## config.mk

```make
export PLATFORM = ihp-sg13g2
export DESIGN_NAME = alu_issue_arbiter
export DESIGN_NICKNAME = d
export VERILOG_FILES = /design/src/rtl/alu_issue_arbiter.sv
export SDC_FILE = /design/constraint.sdc
export NUM_CORES = 1
export LEC_CHECK = 0
export ABC_AREA = 1
export BUFFER_PORTS_ARGS = -buffer_cell sg13g2_buf_2
export CAP_MARGIN = 25
export CELL_PAD_IN_SITES_DETAIL_PLACEMENT = 1
export CELL_PAD_IN_SITES_GLOBAL_PLACEMENT = 1
export CORE_MARGIN = 20
export CORE_UTILIZATION = 36
export DETAILED_ROUTE_END_ITERATION = 12
export PLACE_DENSITY_LB_ADDON = 0.1
export SYNTH_ARGS = -nofsm -noshare
export SYNTH_HDL_FRONTEND = slang
export SYNTH_SLANG_ARGS = --single-unit
```

## constraint.sdc

```tcl
create_clock -name clk -period 1.4 [get_ports clk]
set_input_delay 0.28 -clock clk [delete_from_list [all_inputs] [get_ports clk]]
set_output_delay 0.28 -clock clk [all_outputs]
set_load 0.01 [all_outputs]
```

## src/rtl/alu_issue_arbiter.sv

```systemverilog
// alu_issue_arbiter: shares one combinational 64-bit ALU between the execute
// pipe (requester 0) and the load/store AGU (requester 1). One request is in
// flight at a time: IDLE -> EXEC (settle cycles) -> RESP (response handshake).
// Optional statistics counters are built when ALU_ARB_STATS_EN is defined.
module alu_issue_arbiter #(
    parameter int unsigned EXEC_CYCLES = 1,
    parameter int unsigned CNT_W       = 32
) (
    input  logic        clk,
    input  logic        rst_n,
    input  logic        req0_valid,
    output logic        req0_ready,
    input  logic [55:0] req0_ctl,
    input  logic [63:0] req0_ra,
    input  logic [63:0] req0_rb,
    input  logic        req1_valid,
    output logic        req1_ready,
    input  logic [55:0] req1_ctl,
    input  logic [63:0] req1_ra,
    input  logic [63:0] req1_rb,
    output logic        rsp_valid,
    input  logic        rsp_ready,
    output logic        rsp_id,
    output logic [63:0] rsp_result,
    output logic        rsp_branch,
    output logic [55:0] alu_ctl,
    output logic [63:0] alu_ra,
    output logic [63:0] alu_rb,
    input  logic [63:0] alu_result,
    input  logic        alu_branch
`ifdef ALU_ARB_STATS_EN
    ,
    output logic [CNT_W-1:0] stat_grant0,
    output logic [CNT_W-1:0] stat_grant1,
    output logic [CNT_W-1:0] stat_stall
`endif
);

    // A zero setting still needs one settle cycle.
    localparam int unsigned EXEC_N = (EXEC_CYCLES == 0) ? 1 : EXEC_CYCLES;
    localparam int unsigned CW     = $clog2(EXEC_N + 1);

    typedef enum logic [1:0] {IDLE, EXEC, RESP} state_t;

    state_t          state_q, state_d;
    logic            last_grant_q, last_grant_d;
    logic            id_q, id_d;
    logic [CW-1:0]   cnt_q, cnt_d;
    logic [55:0]     ctl_q, ctl_d;
    logic [63:0]     ra_q, ra_d;
    logic [63:0]     rb_q, rb_d;
    logic            rsp_valid_q, rsp_valid_d;
    logic            rsp_id_q, rsp_id_d;
    logic [63:0]     rsp_result_q, rsp_result_d;
    logic            rsp_branch_q, rsp_branch_d;

    logic            grant;
    logic            hs;

    // Round-robin pick: a tie goes to the requester not granted last time.
    always_comb begin
        grant = 1'b0;
        if (req0_valid && req1_valid) grant = ~last_grant_q;
        else if (req1_valid)          grant = 1'b1;
        req0_ready = (state_q == IDLE) && req0_valid && !grant;
        req1_ready = (state_q == IDLE) && req1_valid &&  grant;
        hs         = req0_ready || req1_ready;
    end

    // Next-state and datapath updates for the IDLE/EXEC/RESP sequence.
    always_comb begin
        state_d      = state_q;
        last_grant_d = last_grant_q;
        id_d         = id_q;
        cnt_d        = cnt_q;
        ctl_d        = ctl_q;
        ra_d         = ra_q;
        rb_d         = rb_q;
        rsp_valid_d  = rsp_valid_q;
        rsp_id_d     = rsp_id_q;
        rsp_result_d = rsp_result_q;
        rsp_branch_d = rsp_branch_q;
        case (state_q)
            IDLE: begin
                if (hs) begin
                    ctl_d        = grant ? req1_ctl : req0_ctl;
                    ra_d         = grant ? req1_ra  : req0_ra;
                    rb_d         = grant ? req1_rb  : req0_rb;
                    last_grant_d = grant;
                    id_d         = grant;
                    cnt_d        = CW'(EXEC_N - 1);
                    state_d      = EXEC;
                end
            end
            EXEC: begin
                if (cnt_q == '0) begin
                    rsp_result_d = alu_result;
                    rsp_branch_d = alu_branch;
                    rsp_id_d     = id_q;
                    rsp_valid_d  = 1'b1;
                    state_d      = RESP;
                end else begin
                    cnt_d = cnt_q - 1'b1;
                end
            end
            RESP: begin
                // No grant here: the next request waits for a full IDLE cycle.
                if (rsp_ready) begin
                    rsp_valid_d = 1'b0;
                    state_d     = IDLE;
                end
            end
            default: state_d = IDLE;
        endcase
    end

    // State and datapath registers; reset drops any in-flight request.
    always_ff @(posedge clk or negedge rst_n) begin
        if (!rst_n) begin
            state_q      <= IDLE;
            last_grant_q <= 1'b1;
            id_q         <= 1'b0;
            cnt_q        <= '0;
            ctl_q        <= '0;
            ra_q         <= '0;
            rb_q         <= '0;
            rsp_valid_q  <= 1'b0;
            rsp_id_q     <= 1'b0;
            rsp_result_q <= '0;
            rsp_branch_q <= 1'b0;
        end else begin
            state_q      <= state_d;
            last_grant_q <= last_grant_d;
            id_q         <= id_d;
            cnt_q        <= cnt_d;
            ctl_q        <= ctl_d;
            ra_q         <= ra_d;
            rb_q         <= rb_d;
            rsp_valid_q  <= rsp_valid_d;
            rsp_id_q     <= rsp_id_d;
            rsp_result_q <= rsp_result_d;
            rsp_branch_q <= rsp_branch_d;
        end
    end

    assign alu_ctl    = ctl_q;
    assign alu_ra     = ra_q;
    assign alu_rb     = rb_q;
    assign rsp_valid  = rsp_valid_q;
    assign rsp_id     = rsp_id_q;
    assign rsp_result = rsp_result_q;
    assign rsp_branch = rsp_branch_q;

`ifdef ALU_ARB_STATS_EN
    logic [CNT_W-1:0] g0_q, g1_q, stall_q;

    // Free-running, wrapping counters of grants and response stall cycles.
    always_ff @(posedge clk or negedge rst_n) begin
        if (!rst_n) begin
            g0_q    <= '0;
            g1_q    <= '0;
            stall_q <= '0;
        end else begin
            if (req0_ready) g0_q <= g0_q + 1'b1;
            if (req1_ready) g1_q <= g1_q + 1'b1;
            if (state_q == RESP && !rsp_ready) stall_q <= stall_q + 1'b1;
        end
    end

    assign stat_grant0 = g0_q;
    assign stat_grant1 = g1_q;
    assign stat_stall  = stall_q;
`endif

endmodule

```

==> run_results.csv, run 1 <==
group,metric,value,unit
outcome,outcome,"completed",
run,drv.max_cap_violation_count,0,
timing,hold_viol_final,0,
power_and_ir_drop,seqPwrFrac,0.481,
timing,relSlewSlack,0.8603,
worst_setup_path,worstPathRequired,1.12,ns
logic_synthesis,synth_seq_cells,255,
timing,fin_hold_ws,0.1371,ns
logic_synthesis,ys_seq_area_frac,0.5203,
power_and_ir_drop,irDropWorstVdd,56350,uV
logic_synthesis,synth_cell_types,16,
timing,drv_fanout,0,
worst_setup_path,critPathKind,"reg -> out",
timing,fmax,769.8,MHz
power_and_ir_drop,swShare,0.2875,
floorplanning,start_util,0.3678,
logic_synthesis,synth_xor_area_frac,0,
placed_design,pre_cts_slack,-0.01425,ns
power_and_ir_drop,power.internal,23.57,mW
worst_setup_path,max_stage_delay,0.17,ns
placed_design,place.gp.congestion,0.6344,
timing,period_needed,1.299,ns
logic_synthesis,synth_compound_area_frac,0.001963,
route,drt-wirelength-per-cell,34.40,um
route,dr.pass1.iters,4,
route,vias,13862,
grt,grt_pass1_vias,15155,
route,ant_nets,0,
timing,worst_clock_skew,0.007028,ns
floorplanning,io_pins,691,
finish,diodes,0,
route,drc,0,
logic_synthesis,synth_comb_area_leader,"simple AND/OR/NAND/NOR gates",
clocking,htreeDepth,3,
timing,setup_viol,0,
timing,rsz0062_at_grt,"true",
clocking,clkLatencyLatePin,0.29,ns
grt,grt_pass1_wl,120.7,mm
timing,tightest_slew,0.3502,ns
power_and_ir_drop,p_sw,9.515,mW
floorplanning,core_area,65280,um^2
floorplanning,rows,67,
logic_synthesis,yosys_warnings,1,
worst_setup_path,path_cells,"inv_2 -> nand2_2 -> nand2_2 -> nand2_2 -> buf_4 -> inv_1 -> buf_2",
finish,fin_util,0.5080,
logic_synthesis,synth.cell_area,24010,um^2
finish,final_nets,2907,
timing,setup_ws,0.1010,ns
clocking,clk_pin_slew_worst_paths,0.03,ns
grt,track_usage,0.1204,
finish,layout-drive-gt1-share,0.3331,
grt,overflow,0,
placed_design,port_buffers,690,
timing,slew_viol_final,0,
clocking,cts-root-buf,"buf_8",
worst_setup_path,critPathArrivalTime,1.02,ns
power_and_ir_drop,power_frac_comb,0.340,
clocking,tritoncts,"built",
placed_design,dpl_cell_area,31460,um^2
min_path,hp-class,"in -> reg",
logic_synthesis,synth-simple-area-share,0.3653,
logic_synthesis,synthMuxAreaShare,0.04912,
clocking,cts.sinks,255,
worst_setup_path,cp_common_cell,"nand2_2",
floorplanning,die_w,298.3,um
grt,antenna_found_initial,0,
floorplanning,num_tap_cells,0,
power_and_ir_drop,p_leak,1989,nW
power_and_ir_drop,power_frac_clock,0.179,
grt,grt_max_degree,9,
clocking,cts_buffers,41,
logic_synthesis,synth_area_per_cell,15.19,um^2
route,via_per_inst,5.617,
timing,fin_crit_sh,0.9278,
clocking,cts_max_path_buffers,3,
logic_synthesis,synth_nets,2019,
floorplanning,dieHeight,298.3,um
floorplanning,die-area,88950,um^2
worst_setup_path,startpoint_type,"flip-flop",
finish,design_area,33160,um^2
worst_setup_path,crit_fanout,6,
worst_setup_path,cp_slowest_cell,"dfrbpq_1",
power_and_ir_drop,p_per_area,997.9,nW/um^2
finish,syn_to_final_growth,38.12,%
route,wl,84.91,mm
route,drt_iter0_markers,632,
worst_setup_path,crit_path_end_kind,"output port",
logic_synthesis,synthCells,1581,
placed_design,dp_hpwl,72.49,mm
==> cell type report <==
cell class                      instances  area [um^2]
Multi-Input combinational cell       1184        10000
Clock inverter                          1        5.443
Sequential cell                       255        12490
Inverter                                8        45.36
Fill cell                            4663        32120
Timing Repair Buffer                  979         8950
Clock buffer                           41         1664
==> worst paths after layout <==
check	to	start	depth (start not counted)	slack (ns)
max reg2reg	alu_rb[20]	last_grant_q	9	0.12
max in group asynchronous	alu_ra[62]	rst_n	3	0.57
min in group asynchronous	rsp_branch	rst_n	1	0.29
min reg2reg	rsp_id	rsp_id	2	0.30
max	req0_ready	last_grant_q	7	0.10
min	rsp_valid	rsp_ready	2	0.14
==> cells in the mapped netlist, drive strengths merged <==
cell      n  area [um^2]
inv       8        45.36
mux2     65         1179
nor2      2        14.52
nand2   742         5400
dfrbpq  255        12490
buf     134         1475
a22oi     1        10.85
o21ai     4        36.29
nor3      1        9.072
nand3   369         3348
==> critical path, delay by kind of cell, from the launching register on <==
kind          cells  cell delay [ns]
simple gates      3             0.27
buf+inv           4             0.29
flops             1             0.17
==> state kept, by name, summed over array words and instances, names as in the netlist <==
register / flops
state_q: 2
rsp_valid: 1
alu_ctl: 56
rsp_id: 1
rsp_branch: 1
last_grant_q: 1
id_q: 1
alu_ra: 64
rsp_result: 64
alu_rb: 64
==> routing by layer <==
metal / wire (um) / global-route usage / vias to the layer above
Metal1: - / - / 7126
Metal2: 44380 / 0.2876 / 6597
Metal3: 39550 / 0.2007 / 139
Metal4: 986 / 0.001778 / 0
Metal5: 0 / 0 / -
==> stage by stage <==
step                      std cells  setup TNS (ns)  power [mW]
after floorplan                1581               0       21.48
final                          2468               0       33.09
after global routing           2468       -0.002627       34.74
after detailed placement       2424        -0.02539       27.27
after CTS                      2466               0       33.27
after global placement         2424               0       26.96
==> layout by cell type, fill, tap and decap left out <==
cell type / instances
buf_2: 740
nand2_1: 738
nand3_1: 369
dfrbpq_1: 255
buf_1: 204
mux2_1: 65
buf_8: 33
buf_16: 33
buf_4: 10
inv_1: 8
nand2_2: 4
o21ai_1: 4
nor2_1: 2
inv_2: 1
nor3_2: 1
a22oi_1: 1
==> power groups by stage <==
stage / clock network [mW] / registers (mW) / logic (mW)
final: 5.92 / 15.9 / 11.3
after global routing: 6.24 / 16.2 / 12.3
after CTS: 5.97 / 15.9 / 11.4
after detailed placement: 0 / 16.0 / 11.3
after global placement: 0 / 15.9 / 11.1
after floorplan: 0 / 16.4 / 5.08
==> repair_timing <==
action | in CTS | in global routing
pin swaps | 0 | 3
hold buffers | 0 | 0
setup buffers | 0 | 2
resized for setup | 1 | 3
setup endpoints to repair | 1 | 5
==> logic make-up after synthesis <==
kind of cell,after synthesis
AOI/OAI and AO/OA,5
buffers and inverters,142
DFF,255
muxes,65
and+or+nand+nor,1114
Power figures use the tool's default switching activity.
==> inputs of run 2 (changes only) <==
Settings changed: RECOVER_POWER set to 25.
==> run 2 against run 1 <==
Sequential share of layout area rose by 0.15 points; via count increased by 0.19%; clock power hardly changed; register-to-register slack about the same; first-iteration DRC count grew 8.7%; setup slack lost 0.0014 ns; sequential power about the same; clock-buffer cell count unchanged; cell count unchanged; hold slack hardly changed; cell area decreased by 0.39%; largest cell class unchanged; largest power group unchanged.
==> run_results.csv, run 2 (same netlist as run 1, synthesis figures left out) <==
group,metric,value,unit
outcome,outcome,"completed",
timing,worst_clock_skew,0.006725,ns
power_and_ir_drop,seqPwrFrac,0.481,
worst_setup_path,startpoint_type,"flip-flop",
worst_setup_path,crit_fanout,6,
route,via_per_inst,5.627,
timing,fin_hold_ws,0.1372,ns
finish,layout_common_cells,"nand2_1 (738), buf_2 (727), nand3_1 (369), dfrbpq_1 (255), buf_1 (224)",
timing,tightest_slew,0.3459,ns
placed_design,dp_hpwl,72.49,mm
power_and_ir_drop,p_per_area,1001,nW/um^2
worst_setup_path,crit_path_end_kind,"output port",
floorplanning,die-area,88950,um^2
floorplanning,rows,67,
min_path,hp-class,"in -> reg",
timing,rsz0062_at_grt,"true",
finish,diodes,0,
clocking,cts-root-buf,"buf_8",
clocking,tritoncts,"built",
finish,syn_to_final_growth,37.58,%
finish,fillers,4677,
timing,period_needed,1.300,ns
route,vias,13888,
power_and_ir_drop,p_sw,9.512,mW
worst_setup_path,max_stage_delay,0.17,ns
grt,grt_pass1_wl,120.7,mm
floorplanning,io_pins,691,
worst_setup_path,cp_common_cell,"nand2_2",
timing,relSlewSlack,0.8620,
floorplanning,num_tap_cells,0,
grt,grt_pass1_vias,15155,
timing,slew_viol_final,0,
power_and_ir_drop,power_frac_clock,0.179,
clocking,clk_pin_slew_worst_paths,0.03,ns
route,drt-wirelength-per-cell,34.39,um
clocking,postCtsHoldBufs,0,
finish,final_nets,2907,
clocking,cts_buffers,41,
power_and_ir_drop,power.internal,23.55,mW
floorplanning,core_area,65280,um^2
route,wl,84.88,mm
worst_setup_path,crit_family,"buffers and inverters",
worst_setup_path,path_cells,"inv_2 -> nand2_2 -> nand2_2 -> nand2_2 -> buf_4 -> inv_1 -> buf_2",
finish,fin_cells,2468,
floorplanning,start_util,0.3678,
grt,grt_max_degree,9,
timing,fin_crit_sh,0.9288,
route,drc,0,
worst_setup_path,critPathArrivalTime,1.02,ns
timing,hold_viol_final,0,
placed_design,place.gp.congestion,0.6344,
clocking,cts_max_path_buffers,3,
worst_setup_path,cp_slowest_cell,"dfrbpq_1",
timing,drv_fanout,0,
clocking,cts.sinks,255,
floorplanning,die_w,298.3,um
grt,antenna_found_initial,0,
finish,layout-drive-gt1-share,0.3250,
timing,fmax,769.0,MHz
clocking,htreeDepth,3,
worst_setup_path,critPathBufInv,4,
power_and_ir_drop,p_leak,1993,nW
run,drv.max_cap_violation_count,0,
route,ant_nets,0,
floorplanning,dieHeight,298.3,um
grt,track_usage,0.1204,
finish,mostFrequentLayoutCell,"nand2_1",
route,dr.pass1.iters,4,
placed_design,port_buffers,690,
clocking,clkLatencyLatePin,0.29,ns
placed_design,place_inst,2424,
route,drt_iter0_markers,687,
grt,overflow,0,
worst_setup_path,worstPathRequired,1.12,ns
timing,setup_viol,0,
power_and_ir_drop,swShare,0.2877,
power_and_ir_drop,irDropWorstVdd,56340,uV
power_and_ir_drop,power_frac_comb,0.340,
worst_setup_path,critPathKind,"reg -> out",
run 2: changes by cell type in the layout (fill, tap and decap cells not counted):
cell / previous run / this run
buf_8: 33 / 27
buf_4: 10 / 9
buf_2: 740 / 727
buf_1: 204 / 224
run 2: worst paths after layout:
path / from / to / slack [ns] / depth (start not counted)
setup / recovery: last_grant_q / req0_ready / 0.1 / 7
hold / removal: rsp_ready / rsp_valid / 0.14 / 2
setup reg to reg: last_grant_q / alu_rb[20] / 0.11 / 9
hold reg to reg: rsp_id / rsp_id / 0.29 / 2
max in group asynchronous: rst_n / alu_ra[9] / 0.24 / 4
min in group asynchronous: rst_n / rsp_branch / 0.36 / 1
run 2: metal layers:
| layer | GRT usage | up-vias | routed length [um] |
|---|---|---|---|
| Metal4 | 0.001778 | 2 | 1124 |
| Metal1 | - | 7128 | - |
| Metal5 | 0 | - | 41 |
| Metal2 | 0.2876 | 6607 | 44170 |
| Metal3 | 0.2007 | 151 | 39540 |
run 2: timing repair:
action	4_1_cts	5_1_grt
hold endpoints to repair	0	0
pin swaps	0	3
setup buffers	0	2
setup endpoints to repair	1	5
resized for setup	1	3
run 2: layout make-up:
type | instances | area, um^2 | area share
inverters | 8 | 45.36 | 0.001373
clock inverters | 1 | 5.443 | 0.0001648
clock buffers | 41 | 1664 | 0.05037
multi-input cells | 1184 | 10000 | 0.3029
flip-flops and latches | 255 | 12490 | 0.3782
repair buffers | 979 | 8822 | 0.2671
run 2: power groups by stage:
stage | Combinational (mW) | Sequential, mW | Clock [mW]
finish | 11.2 | 15.9 | 5.93
global route | 12.3 | 16.2 | 6.24
CTS | 11.4 | 15.9 | 5.97
detailed placement | 11.3 | 16.0 | 0
global placement | 11.1 | 15.9 | 0
floorplan | 5.08 | 16.4 | 0
run 2: stage by stage:
step                power, mW    util  setup slack [ns]  cell area (um^2)   TNS [ns]
floorplan               21.48       -            0.2842             24010          0
global placement        26.96  0.4819           0.06019             31460          0
detailed placement      27.27  0.4819          -0.01425             31460   -0.02539
CTS                     33.27  0.5076           0.02065             33140          0
global route            34.72  0.5060         -0.002627             33030  -0.002627
finish                  33.07  0.5060           0.09965             33030          0
==> inputs of run 3 (changes only) <==
Settings changed: CORE_UTILIZATION 36 to 33, SLEW_MARGIN set to 20.
Clock period 1.4 ns to 1.15 ns, I/O delays scaled along.
==> run 3 against run 2 <==
Power up 26%; flip-flop and latch count unchanged; highest routed layer is now Metal4; global-route usage shrank 0.69 points; largest power group unchanged; non-clock buffer count rose by 21; first-iteration DRC count down 3.1%; critical path type unchanged; core utilization decreased by 2.1 points.
==> run_results.csv, run 3 (same netlist as run 1, synthesis figures left out) <==
group,metric,value,unit
route,ant_nets,0,
route,dr.pass1.iters,4,
route,drc,0,
timing,tightest_slew,0.2525,ns
route,via_per_inst,5.551,
route,vias,13816,
clocking,cts_max_path_buffers,3,
min_path,hp-start,"rsp_ready",
floorplanning,rows,70,
finish,mostFrequentLayoutCell,"buf_2",
worst_setup_path,crit_fanout,3,
clocking,postCtsHoldBufs,0,
floorplanning,die-area,95940,um^2
finish,final_nets,2928,
worst_setup_path,reg2reg_from,"last_grant_q",
floorplanning,core_area,71250,um^2
placed_design,place.gp.congestion,0.6487,
timing,relSlewSlack,0.8993,
finish,fin_util,0.4847,
timing,setup_tns,0,ns
worst_setup_path,reg2reg_depth,10,
route,drt_iter0_markers,666,
clocking,clk_pin_slew_worst_paths,0.02,ns
clocking,clkLatencyLatePin,0.30,ns
clocking,cts.sinks,255,
worst_setup_path,rrSetupSlack,0.02,ns
timing,fmax,882.3,MHz
timing,drv_fanout,0,
placed_design,dp_hpwl,74.01,mm
floorplanning,die_w,309.7,um
grt,grt_pass1_wl,123.3,mm
grt,grt_max_degree,9,
worst_setup_path,startpoint,"state_q[1]",
grt,track_usage,0.1135,
worst_setup_path,critPathKind,"reg -> out",
worst_setup_path,worstPathRequired,0.92,ns
grt,grt_pass1_vias,15267,
min_path,worstHoldPathCells,2,
worst_setup_path,startpoint_type,"flip-flop",
timing,worst_clock_skew,0.01497,ns
run,drv.max_cap_violation_count,0,
placed_design,port_buffers,690,
power_and_ir_drop,p_leak,2314,nW
grt,antenna_found_initial,0,
clocking,tritoncts,"built",
finish,fillers,5063,
power_and_ir_drop,irDropWorstVdd,42330,uV
min_path,min_to,"rsp_valid",
timing,hold_viol_final,0,
grt,overflow,0,
finish,syn_to_final_growth,43.85,%
clocking,cts-root-buf,"buf_8",
clocking,htreeDepth,3,
timing,rsz0062_at_grt,"true",
timing,fin_crit_sh,0.9855,
min_path,hp-class,"in -> reg",
floorplanning,dieHeight,309.7,um
floorplanning,num_tap_cells,0,
timing,slew_viol_final,0,
floorplanning,io_pins,691,
outcome,outcome,"completed",
timing,setup_viol,0,
finish,layout-drive-gt1-share,0.3700,
worst_setup_path,crit_path_end_kind,"output port",
finish,diodes,0,
route,drt-wirelength-per-cell,34.67,um
route,wl,86.30,mm
timing,period_needed,1.133,ns
floorplanning,start_util,0.3370,
worst_setup_path,critPathArrivalTime,0.90,ns
power_and_ir_drop,p_per_area,1209,nW/um^2
clocking,cts_buffers,41,
worst_setup_path,reg2reg_to,"alu_ra[53]",
finish,layout_common_cells,"buf_2 (748), nand2_1 (735), nand3_1 (369), dfrbpq_1 (253), buf_1 (134)",
-- run 3: where the power goes --
| part | switching [mW] | internal, mW |
|---|---|---|
| clock network | 2.59 | 4.61 |
| registers | 1.47 | 17.9 |
| logic | 7.74 | 7.42 |
| total | 11.8 | 30.0 |
-- run 3: layout make-up --
| cell class | count | area, um^2 | area share |
|---|---|---|---|
| Inverter | 8 | 70.76 | 0.002049 |
| Clock buffer | 41 | 1664 | 0.04817 |
| Timing Repair Buffer | 1000 | 10280 | 0.2978 |
| Clock inverter | 1 | 5.443 | 0.0001576 |
| Sequential cell | 255 | 12500 | 0.3618 |
| Multi-Input combinational cell | 1184 | 10020 | 0.2901 |
-- run 3: worst max path at each step --
| stage | endpoint | slack [ns] | cells past startpoint |
|---|---|---|---|
| 3_5_place_dp | alu_ra[7] | -0.12 | 10 |
| 4_1_cts | req1_ready | -0.05 | 5 |
| 6_report | req1_ready | 0.02 | 5 |
| 2_1_floorplan | alu_ra[21] | 0.10 | 12 |
| 5_1_grt | alu_rb[26] | -0.08 | 9 |
| 3_3_place_gp | alu_ra[21] | -0.02 | 9 |
-- run 3: layer usage --
layer | track usage | vias to the layer above | routed length [um]
Metal2 | 0.2700 | 6489 | 44660
Metal1 | - | 7183 | -
Metal5 | 0 | - | 0
Metal4 | 0.002244 | 0 | 1385
Metal3 | 0.1896 | 144 | 40250
-- run 3: timing repair --
item / CTS / global route
pin swaps: 4 / 4
gates resized for setup: 17 / 25
setup endpoints to repair: 137 / 184
setup buffers: 9 / 2
cloned: 0 / 0
-- run 3: worst max-delay path: stages (launching register included) --
cell and delay (ns):
dfrbpq_2 0.20, nor2_2 0.06, nand3_1 0.14, buf_8 0.12, inv_8 0.02, buf_8 0.07
-- run 3: through the flow --
step	hold slack (ns)	worst slack, ns	cell area [um^2]	power, mW	cells
5_1_grt	0.06167	-0.07643	34540	43.85	2489
6_report	0.09483	0.01663	34540	41.77	2489
2_1_floorplan	0.2805	0.1021	24010	26.15	1581
4_1_cts	0.06507	-0.04800	34540	42.02	2487
3_3_place_gp	0.2838	-0.01888	32700	34.22	2434
3_5_place_dp	0.2913	-0.1173	32730	34.59	2437
